**src/rtl/inst_cache_pkg.sv**
```systemverilog
// Shared types, default sizes and address-field helpers for the instruction cache.
package inst_cache_pkg;

  typedef enum logic {
    READY  = 1'b0,
    REFILL = 1'b1
  } icache_state_t;

  localparam int DEF_ADDR_W = 32;
  localparam int DEF_DATA_W = 32;
  localparam int DEF_LINES  = 64;

  // Helpers work on a zero-extended 64-bit byte address; callers cast to the field width.
  function automatic logic [63:0] line_index(input logic [63:0] byte_addr, input int idx_w);
    return (byte_addr >> 2) & ((64'd1 << idx_w) - 64'd1);
  endfunction

  function automatic logic [63:0] line_tag(input logic [63:0] byte_addr, input int idx_w);
    return byte_addr >> (idx_w + 2);
  endfunction

endpackage

```
**src/rtl/icache_array.sv**
```systemverilog
// Valid bits, tag RAM and data RAM for a direct-mapped cache: one synchronous
// read port, one write port, single-cycle flush of all valid bits.
module icache_array #(
  parameter int LINES  = 64,
  parameter int IDX_W  = 6,
  parameter int TAG_W  = 24,
  parameter int DATA_W = 32
) (
  input  logic              clk,
  input  logic              rst_n,
  input  logic              flush,
  input  logic              rd_en,
  input  logic [IDX_W-1:0]  rd_idx,
  output logic              rd_valid,
  output logic [TAG_W-1:0]  rd_tag,
  output logic [DATA_W-1:0] rd_data,
  input  logic              wr_en,
  input  logic [IDX_W-1:0]  wr_idx,
  input  logic [TAG_W-1:0]  wr_tag,
  input  logic [DATA_W-1:0] wr_data,
  input  logic              wr_valid
);

  logic [LINES-1:0]  valid_bits_reg;
  logic [LINES-1:0]  valid_bits_next;
  logic [TAG_W-1:0]  tag_mem  [LINES];
  logic [DATA_W-1:0] data_mem [LINES];

  // A write during flush carries wr_valid=0, so clearing and writing never disagree.
  generate
    for (genvar gi = 0; gi < LINES; gi++) begin : g_valid
      assign valid_bits_next[gi] = flush ? 1'b0 :
                                   (wr_en && (wr_idx == IDX_W'(gi))) ? wr_valid :
                                   valid_bits_reg[gi];
    end
  endgenerate

  always_ff @(posedge clk) begin
    if (!rst_n) begin
      valid_bits_reg <= '0;
      rd_valid       <= 1'b0;
    end else begin
      valid_bits_reg <= valid_bits_next;
      if (rd_en) begin
        rd_valid <= valid_bits_reg[rd_idx];
      end
    end
  end

  always_ff @(posedge clk) begin
    if (wr_en) begin
      tag_mem[wr_idx]  <= wr_tag;
      data_mem[wr_idx] <= wr_data;
    end
    if (rd_en) begin
      rd_tag  <= tag_mem[rd_idx];
      rd_data <= data_mem[rd_idx];
    end
  end

endmodule

```
**src/rtl/inst_cache.sv**
```systemverilog
// Direct-mapped one-word-line instruction cache with a READY/REFILL controller
// and a req/ack refill port to backing instruction memory.
module inst_cache
  import inst_cache_pkg::*;
#(
  parameter int ADDR_W = DEF_ADDR_W,
  parameter int DATA_W = DEF_DATA_W,
  parameter int LINES  = DEF_LINES
) (
  input  logic              Clk,
  input  logic              Rst,
  input  logic              En,
  input  logic [ADDR_W-1:0] Addr,
  input  logic              Flush,
  output logic [DATA_W-1:0] Data,
  output logic              Valid,
  output logic              Imiss,
  output logic              Mem_Req,
  output logic [ADDR_W-1:0] Mem_Addr,
  input  logic              Mem_Ack,
  input  logic [DATA_W-1:0] Mem_Data
);

  localparam int IDX_W   = $clog2(LINES);
  localparam int TAG_W   = ADDR_W - IDX_W - 2;
  localparam int WADDR_W = ADDR_W - 2;

  icache_state_t      state_reg;
  logic               look_reg;
  logic               force_miss_reg;
  logic               flush_seen_reg;
  logic               fill_valid_reg;
  logic [DATA_W-1:0]  data_reg;
  logic [WADDR_W-1:0] waddr_reg;

  logic               rd_valid;
  logic [TAG_W-1:0]   rd_tag;
  logic [DATA_W-1:0]  rd_data;
  logic [IDX_W-1:0]   rd_idx;
  logic [IDX_W-1:0]   cur_idx;
  logic [TAG_W-1:0]   cur_tag;
  logic               tag_hit;
  logic               hit;
  logic               miss_now;
  logic               in_refill;
  logic               accept;
  logic               fill_done;

  assign rd_idx  = IDX_W'(line_index(64'(Addr), IDX_W));
  assign cur_idx = IDX_W'(line_index(64'({waddr_reg, 2'b00}), IDX_W));
  assign cur_tag = TAG_W'(line_tag(64'({waddr_reg, 2'b00}), IDX_W));

  // The lookup resolves in the cycle after acceptance from the registered array
  // read; a miss found there already behaves as REFILL so Imiss/Mem_Req rise then.
  assign tag_hit   = rd_valid && (rd_tag == cur_tag) && !force_miss_reg;
  assign hit       = look_reg && tag_hit;
  assign miss_now  = look_reg && !tag_hit;
  assign in_refill = (state_reg == REFILL) || miss_now;
  assign accept    = En && (state_reg == READY) && !miss_now;
  assign fill_done = in_refill && Mem_Ack;

  icache_array #(
    .LINES  (LINES),
    .IDX_W  (IDX_W),
    .TAG_W  (TAG_W),
    .DATA_W (DATA_W)
  ) u_array (
    .clk      (Clk),
    .rst_n    (Rst),
    .flush    (Flush),
    .rd_en    (accept),
    .rd_idx   (rd_idx),
    .rd_valid (rd_valid),
    .rd_tag   (rd_tag),
    .rd_data  (rd_data),
    .wr_en    (fill_done),
    .wr_idx   (cur_idx),
    .wr_tag   (cur_tag),
    .wr_data  (Mem_Data),
    .wr_valid (!(flush_seen_reg || Flush))
  );

  always_ff @(posedge Clk) begin
    if (!Rst) begin
      state_reg      <= READY;
      look_reg       <= 1'b0;
      force_miss_reg <= 1'b0;
      flush_seen_reg <= 1'b0;
      fill_valid_reg <= 1'b0;
      data_reg       <= '0;
      waddr_reg      <= '0;
    end else begin
      look_reg       <= accept;
      fill_valid_reg <= fill_done;
      if (accept) begin
        waddr_reg      <= Addr[ADDR_W-1:2];
        force_miss_reg <= Flush;
      end
      if (hit) begin
        data_reg <= rd_data;
      end
      if (fill_done) begin
        data_reg       <= Mem_Data;
        state_reg      <= READY;
        flush_seen_reg <= 1'b0;
      end else begin
        if (miss_now) begin
          state_reg <= REFILL;
        end
        // A flush seen at any point of the refill keeps the refilled line invalid.
        if (in_refill && Flush) begin
          flush_seen_reg <= 1'b1;
        end
      end
    end
  end

  assign Valid    = hit || fill_valid_reg;
  assign Data     = hit ? rd_data : data_reg;
  assign Imiss    = in_refill;
  assign Mem_Req  = in_refill;
  assign Mem_Addr = {waddr_reg, 2'b00};

endmodule

```
**config.mk**
```make
export PLATFORM = ihp-sg13g2
export DESIGN_NAME = inst_cache
export DESIGN_NICKNAME = d
export VERILOG_FILES = /design/src/rtl/inst_cache_pkg.sv /design/src/rtl/icache_array.sv /design/src/rtl/inst_cache.sv
export SDC_FILE = /design/constraint.sdc
export NUM_CORES = 2
export LEC_CHECK = 0
export ABC_AREA = 1
export ABC_CLOCK_PERIOD_IN_PS = 2020
export BUFFER_PORTS_ARGS = -buffer_cell sg13g2_buf_2
export CORE_UTILIZATION = 50
export DETAILED_ROUTE_END_ITERATION = 7
export PLACE_DENSITY = 0.75
export SYNTH_ARGS = -nofsm -noshare
export SYNTH_HDL_FRONTEND = slang
export SYNTH_SLANG_ARGS = --single-unit
```
**constraint.sdc**
```tcl
create_clock -name Clk -period 2.02 [get_ports Clk]
set_input_delay 0.404 -clock Clk [delete_from_list [all_inputs] [get_ports Clk]]
set_output_delay 0.404 -clock Clk [all_outputs]
set_load 0.005 [all_outputs]
```
; Yosys cells after proc, flatten, opt, wreduce, memory -nomap -nowiden
; Memories as Yosys holds them, arrays and structs flattened. A register that Yosys moved wholly into a read port is not among the register bits.
; Index checks and enable logic that the tools add are counted.
; W data, S select, Z words.
[totals]
n_memories = 2
input_bits = 69
out_inout_bits = 67
elab_cells = 229
ram_bits = 3584
register_bits = 132
[mem_list]
columns = name, words, width, read_ports, rd_clocked_by_memory_dff, wr, line
row1 = u_array.data_mem, 64, 32, 1, 1, 1, icache_array.sv:27  ; logic [DATA_W-1:0] data_mem [LINES];
row2 = u_array.tag_mem, 64, 24, 1, 1, 1, icache_array.sv:26  ; logic [TAG_W-1:0] tag_mem [LINES];
[classes]
n_lt_le_gt_ge = 1
n_eq_ne = 64
bitwise = 2
n_reduce_logical = 82
n_mux = 6
[ops]
columns = op, count
row1 = $eq A6 B6 Y1 const B, 32
row2 = $eq A6 B5 Y1 const B, 16
row3 = $logic_and A1 B1 Y1, 72
row4 = $mux W32, 2
row5 = $eq A6 B4 Y1 const B, 8
row6 = $eq A24 B24 Y1, 1
row7 = $eq A6 B3 Y1 const B, 4
row8 = $eq A6 B2 Y1 const B, 2
row9 = $lt A6 B7 Y1 const B, 1
row10 = $bmux W1 S6, 1
row11 = $eq A6 B1 Y1 const B, 1
row12 = $logic_not A6 Y1, 1
row13 = $logic_not A1 Y1, 4
row14 = $reduce_or A2 Y1, 2
row15 = $logic_or A1 B1 Y1, 3
row16 = $mux W1, 3
row17 = $not A1 Y1, 2

; Longest topological paths before layout
[depth]
ltp_word = 9
depth_mapped = 22
mapped_depth_nobuf = 15

; By module
; Synthesis repeated with hierarchy kept, for this count alone.
[unflattened]
hier_cells = 21540
area_unflattened_um2 = 350135.7
[modules_own_cells]
columns = mod, cells_each, area_per_inst_um2, seq_area_each_um2, n_inst
row1 = icache_array, 20969, 342337.4, 181503.5, 1
row2 = inst_cache, 571, 7798.3, 3282.2, 1

; Least setup slack after synthesis
; Ideal clock, no wire load.
[synth_timing]
kind = reg2reg
from = register waddr_reg[24]
to = memory u_array.tag_mem[4][10]
t_arrival_ps = 1428
path_buffers = 7
setup_ps = 128
required_time_ps = 1892
stages_incl_launch_ff = 22
period_less_slack_ps = 1557
setup_slack_ps = 463
cell_sequence = dfrbpq_1 -> inv_4 -> nand2_1 -> nand2_2 -> nor2_2 -> nand3_1 -> nor2b_2 -> nand2_2 -> nand2_2 -> nand2_2 -> buf_8 -> nand3_1 -> buf_4 -> nor2b_2 -> buf_8 -> buf_16 -> nand2_2 -> buf_16 -> buf_16 -> buf_16 -> nand2_2 -> o21ai_1
[synth_via]
elab_chain_cells = 9
[synth_lines]
columns = item, line
row1 = start: declaration, inst_cache.sv:34  ; logic [WADDR_W-1:0] waddr_reg;
row2 = start signal: assignment, inst_cache.sv:96  ; waddr_reg <= Addr[ADDR_W-1:2];
row3 = $eq A24 B24 Y1, inst_cache.sv:55  ; assign tag_hit = rd_valid && (rd_tag == cur_tag) && !force_miss_reg;
row4 = $logic_and A1 B1 Y1 (2 in series), inst_cache.sv:55
row5 = $logic_not A1 Y1, inst_cache.sv:57  ; assign miss_now = look_reg && !tag_hit;
row6 = $logic_and A1 B1 Y1, inst_cache.sv:57
row7 = $logic_or A1 B1 Y1, inst_cache.sv:58  ; assign in_refill = (state_reg == REFILL) || miss_now;
row8 = via Imiss, inst_cache.sv:17  ; output logic Imiss,
row9 = $logic_and A1 B1 Y1, inst_cache.sv:60  ; assign fill_done = in_refill && Mem_Ack;
row10 = $mux W1, icache_array.sv:51  ; if (wr_en) begin
row11 = $mux W1 (not written as such), icache_array.sv:52  ; tag_mem[wr_idx] <= wr_tag;
row12 = end: declaration, icache_array.sv:26
; The timed path passes the listed nets, and every way through them passes these cells.

; Worst setup path in the final report
[layout_timing]
from = register u_array.rd_tag[7], read port of u_array.tag_mem
to = register data_reg[15]
[layout_via]
elab_chain_cells = 8
word_cells_on_any_way = 10
classes_between = 1 x eq/ne / 2 x mux / 7 x reduce/logical
[layout_lines]
columns = item, line
row1 = start: declaration, icache_array.sv:15  ; output logic [TAG_W-1:0] rd_tag,
row2 = $eq A24 B24 Y1 *, inst_cache.sv:55
row3 = $logic_and A1 B1 Y1 * (2 in series), inst_cache.sv:55
row4 = $logic_not A1 Y1, inst_cache.sv:57
row5 = $logic_and A1 B1 Y1, inst_cache.sv:57
row6 = $logic_or A1 B1 Y1, inst_cache.sv:58
row7 = $logic_and A1 B1 Y1, inst_cache.sv:60
row8 = $mux W32 *, inst_cache.sv:102  ; if (fill_done) begin
row9 = end signal: assignment, inst_cache.sv:100  ; data_reg <= rd_data;
row10 = end signal: assignment, inst_cache.sv:103  ; data_reg <= Mem_Data;
row11 = end: declaration, inst_cache.sv:33  ; logic [DATA_W-1:0] data_reg;
; Mark *: on every way between the ends. The rest lies on a longest branch, timed or not.
; A chain may end at the register's enable or synchronous reset.

==> flow_summary.json <==
{
  "final_common_cell": "o21ai_1",
  "fin_area_um2": 442500,
  "dpl_worst_slack_ps": -1022,
  "avgSynthCellArea_um2": 16.55,
  "ys_warn_count": 1,
  "holdCritPathClass": "input pin to flop",
  "routedWlPerCell_um": 33.49,
  "holdPathEnd": "u_array.data_mem[62][30]",
  "p_per_area_nw_per_um2": 443.4,
  "tightest_slew_ps": 612.2,
  "drt_iter0_markers": 16090,
  "cp_slowest_stage_delay_ps": 230,
  "synth_top_area_cell": "dfrbpq_1",
  "final_cell_mix": "o21ai_1, nand2_1, tiehi",
  "grt_max_degree": 17,
  "synth_top_area_share_pct": 53.58,
  "dpl.cell_count": 26780,
  "largest_register_ffs": 2048,
  "violations": "fanout limit, setup timing",
  "synthTopCellsByArea": "dfrbpq_1, o21ai_1, nand2_1",
  "place_hpwl_um": 689400,
  "syn_to_final_growth_pct": 28.30,
  "synth_seq_cells": 3772,
  "cts_tree": "built",
  "clockRootBuffer": "buf_16",
  "crit_fanout": 7,
  "fin_nets": 27930,
  "dr_wl_metal3_um": 402300,
  "clk_latency_ps": 560,
  "critical_path_class": "flop to flop",
  "vias_per_cell": 6.337,
  "row_count": 219,
  "p_total_uw": 196200,
  "die_area_um2": 749100,
  "grt_usage_pct": 15.22,
  "core_um2": 687000,
  "relSlewSlack_pct": 75.58,
  "cap_violations": 0,
  "rr_endpoint": "data_reg[15]",
  "hold_start": "Mem_Data[30]",
  "h-tree-depth": 7,
  "ys_seq_area_share_pct": 53.58,
  "status": "complete, but fails checks",
  "setup_tns_ps": -521400,
  "place_congestion": 0.5217,
  "critical_path.most_common_cell": "buf_1",
  "p_leak_uw": 19.05,
  "start_util_pct": 50.20,
  "reg2reg_slack_ps": -610,
  "drv_slew": 0,
  "worstHoldPathCells": 3,
  "cp-end-kind": "flop",
  "port-buffer-count": 131,
  "grt_pass1_vias": 162800,
  "drtAntennaViolNets": 0,
  "syn_area_um2": 344900,
  "routed_wl_um": 934700,
  "tapCellCount": 0,
  "cts.sinks": 3772,
  "grt_antenna_before_repair": 17,
  "hold_viol_final": 0,
  "setup_viol": 3672,
  "fin_crit_ps": 2631,
  "yosys.cell_types.count": 34,
  "ir_worst_vdd_uv": 21070,
  "routed-via-count": 176900,
  "fin_skew_ps": 26.96,
  "grt_pass1_wl_um": 1319000,
  "worst_r2r_path_depth": 30,
  "startpoint_type": "flop",
  "drv_fanout": 7,
  "critPathSlowestCell": "dfrbpq_1",
  "post-route-drc-count": 0,
  "metal2_length_um": 425600,
  "clk_pin_slew_worst_paths_ps": 20,
  "required_ps": 2420,
  "ios": 136,
  "arrival_ps": 3030,
  "rsz0062_at_grt": "yes",
  "dpl_cell_area_um2": 398300,
  "fin_crit_sh_pct": 130.2,
  "fin_cells": 27910,
  "fp.dieH_um": 865.5,
  "fin_ws_ps": -611.0,
  "syn-instance-count": 20840,
  "fmaxAchievable_ghz": 0.3801,
  "clk_path_buf_depth": 5,
  "grt_remaining_overflow": 0,
  "drive_gt1_share_pct": 13.98,
  "wl_metal4_um": 103600,
  "drtPass1Iterations": 5,
  "fp.dieW_um": 865.5,
  "r2r_start": "u_array.rd_tag[7]",
  "cts_made_buffers": 669
}
[how the worst max path moves through the flow]
stage	startpoint	end	slack [ps]
finish	u_array.rd_tag[7]	data_reg[15]	-610
global route	u_array.rd_tag[14]	Data[27]	-860
CTS	u_array.rd_tag[1]	Data[27]	-780
detailed placement	Addr[4]	u_array.rd_data[18]	-1020
global placement	Addr[4]	u_array.rd_data[29]	-620
floorplan	waddr_reg[24]	u_array.tag_mem[4][10]	460
[kinds of logic after synthesis]
group           Yosys count  share of synthesized area (%)
mux                      29                         0.1526
simple gates           6682                          15.43
xor+xnor                 14                        0.05893
buf+inv                3211                          11.71
flops                  3772                          53.58
other cells               2                       0.004209
compound gates         7128                          19.06
[layer usage]
| metal | up-vias | share of wire (%) | track usage (%) |
|---|---|---|---|
| Metal1 | 83030 | - | - |
| Metal2 | 82770 | 46 | 35.40 |
| Metal3 | 10830 | 43 | 24.16 |
| Metal4 | 259 | 11 | 2.360 |
| Metal5 | - | 0.35 | 0.06204 |
[critical path: cells and delay by family, from the launching register on]
family	cells	cell delay, ps
DFF	1	230
AOI/OAI and AO/OA	2	120
xor gates and xnor gates	1	110
and+or+nand+nor	7	550
buffers and inverters	20	1460
[report_power, final]
| part | internal (uW) | total, uW | switching [uW] |
|---|---|---|---|
| Sequential | 106000 | 108000 | 1510 |
| Clock | 51100 | 75900 | 24900 |
| Combinational | 4610 | 12600 | 7950 |
| Total | 162000 | 196000 | 34300 |
[cell usage after synthesis]
cell type and instances:
buf_4 534, nand2b_1 460, tiehi 1, dfrbpq_1 3772, a221oi_1 53, buf_16 169, tielo 1, nor2b_1 228
inv_2 10, a21o_1 200, nor2_1 178, nand2_2 208, a22oi_1 31, buf_8 481, nand4_1 5, a21oi_1 1774
nand3_1 1197, nor2_2 21, nor4_1 1, nor3_1 89, nand3b_1 28, nand2_1 4242, inv_4 9, xor2_1 2
o21ai_1 5070, or2_1 2, mux2_1 29, and2_1 1, buf_1 496, nor2b_2 9, and3_1 13, xnor2_1 12
inv_1 1064, buf_2 448
[through the flow]
step | hold WS (ps) | utilization (%)
2_1_floorplan | 264.2 | -
3_3_place_gp | 273.3 | 57.95
3_5_place_dp | 277.8 | 57.97
4_1_cts | 5.530 | 63.65
5_1_grt | 2.174 | 64.40
6_report | 243.2 | 64.40
[layout make-up]
| type | instances | area [um^2] |
|---|---|---|
| fill | 31250 | 244600 |
| sequential | 3772 | 184800 |
| multi-input combinational | 13850 | 120400 |
| timing repair buffer | 4706 | 71650 |
| clock buffer | 709 | 32160 |
| tie | 3774 | 27390 |
| inverter | 1083 | 5964 |
| antenna | 14 | 76.20 |
| clock inverter | 1 | 10.89 |
[timing repair]
| action | 4_1_cts | 5_1_grt |
|---|---|---|
| setup buffers | 207 | 202 |
| gates cloned | 0 | 0 |
| endpoints found under the setup margin | 1262 | 3574 |
| gates resized for setup | 493 | 310 |
| pin swaps | 28 | 24 |
| endpoints found under the hold margin | 41 | 6 |
| hold buffers | 30 | 3 |
Power figures use the tool's default switching activity.
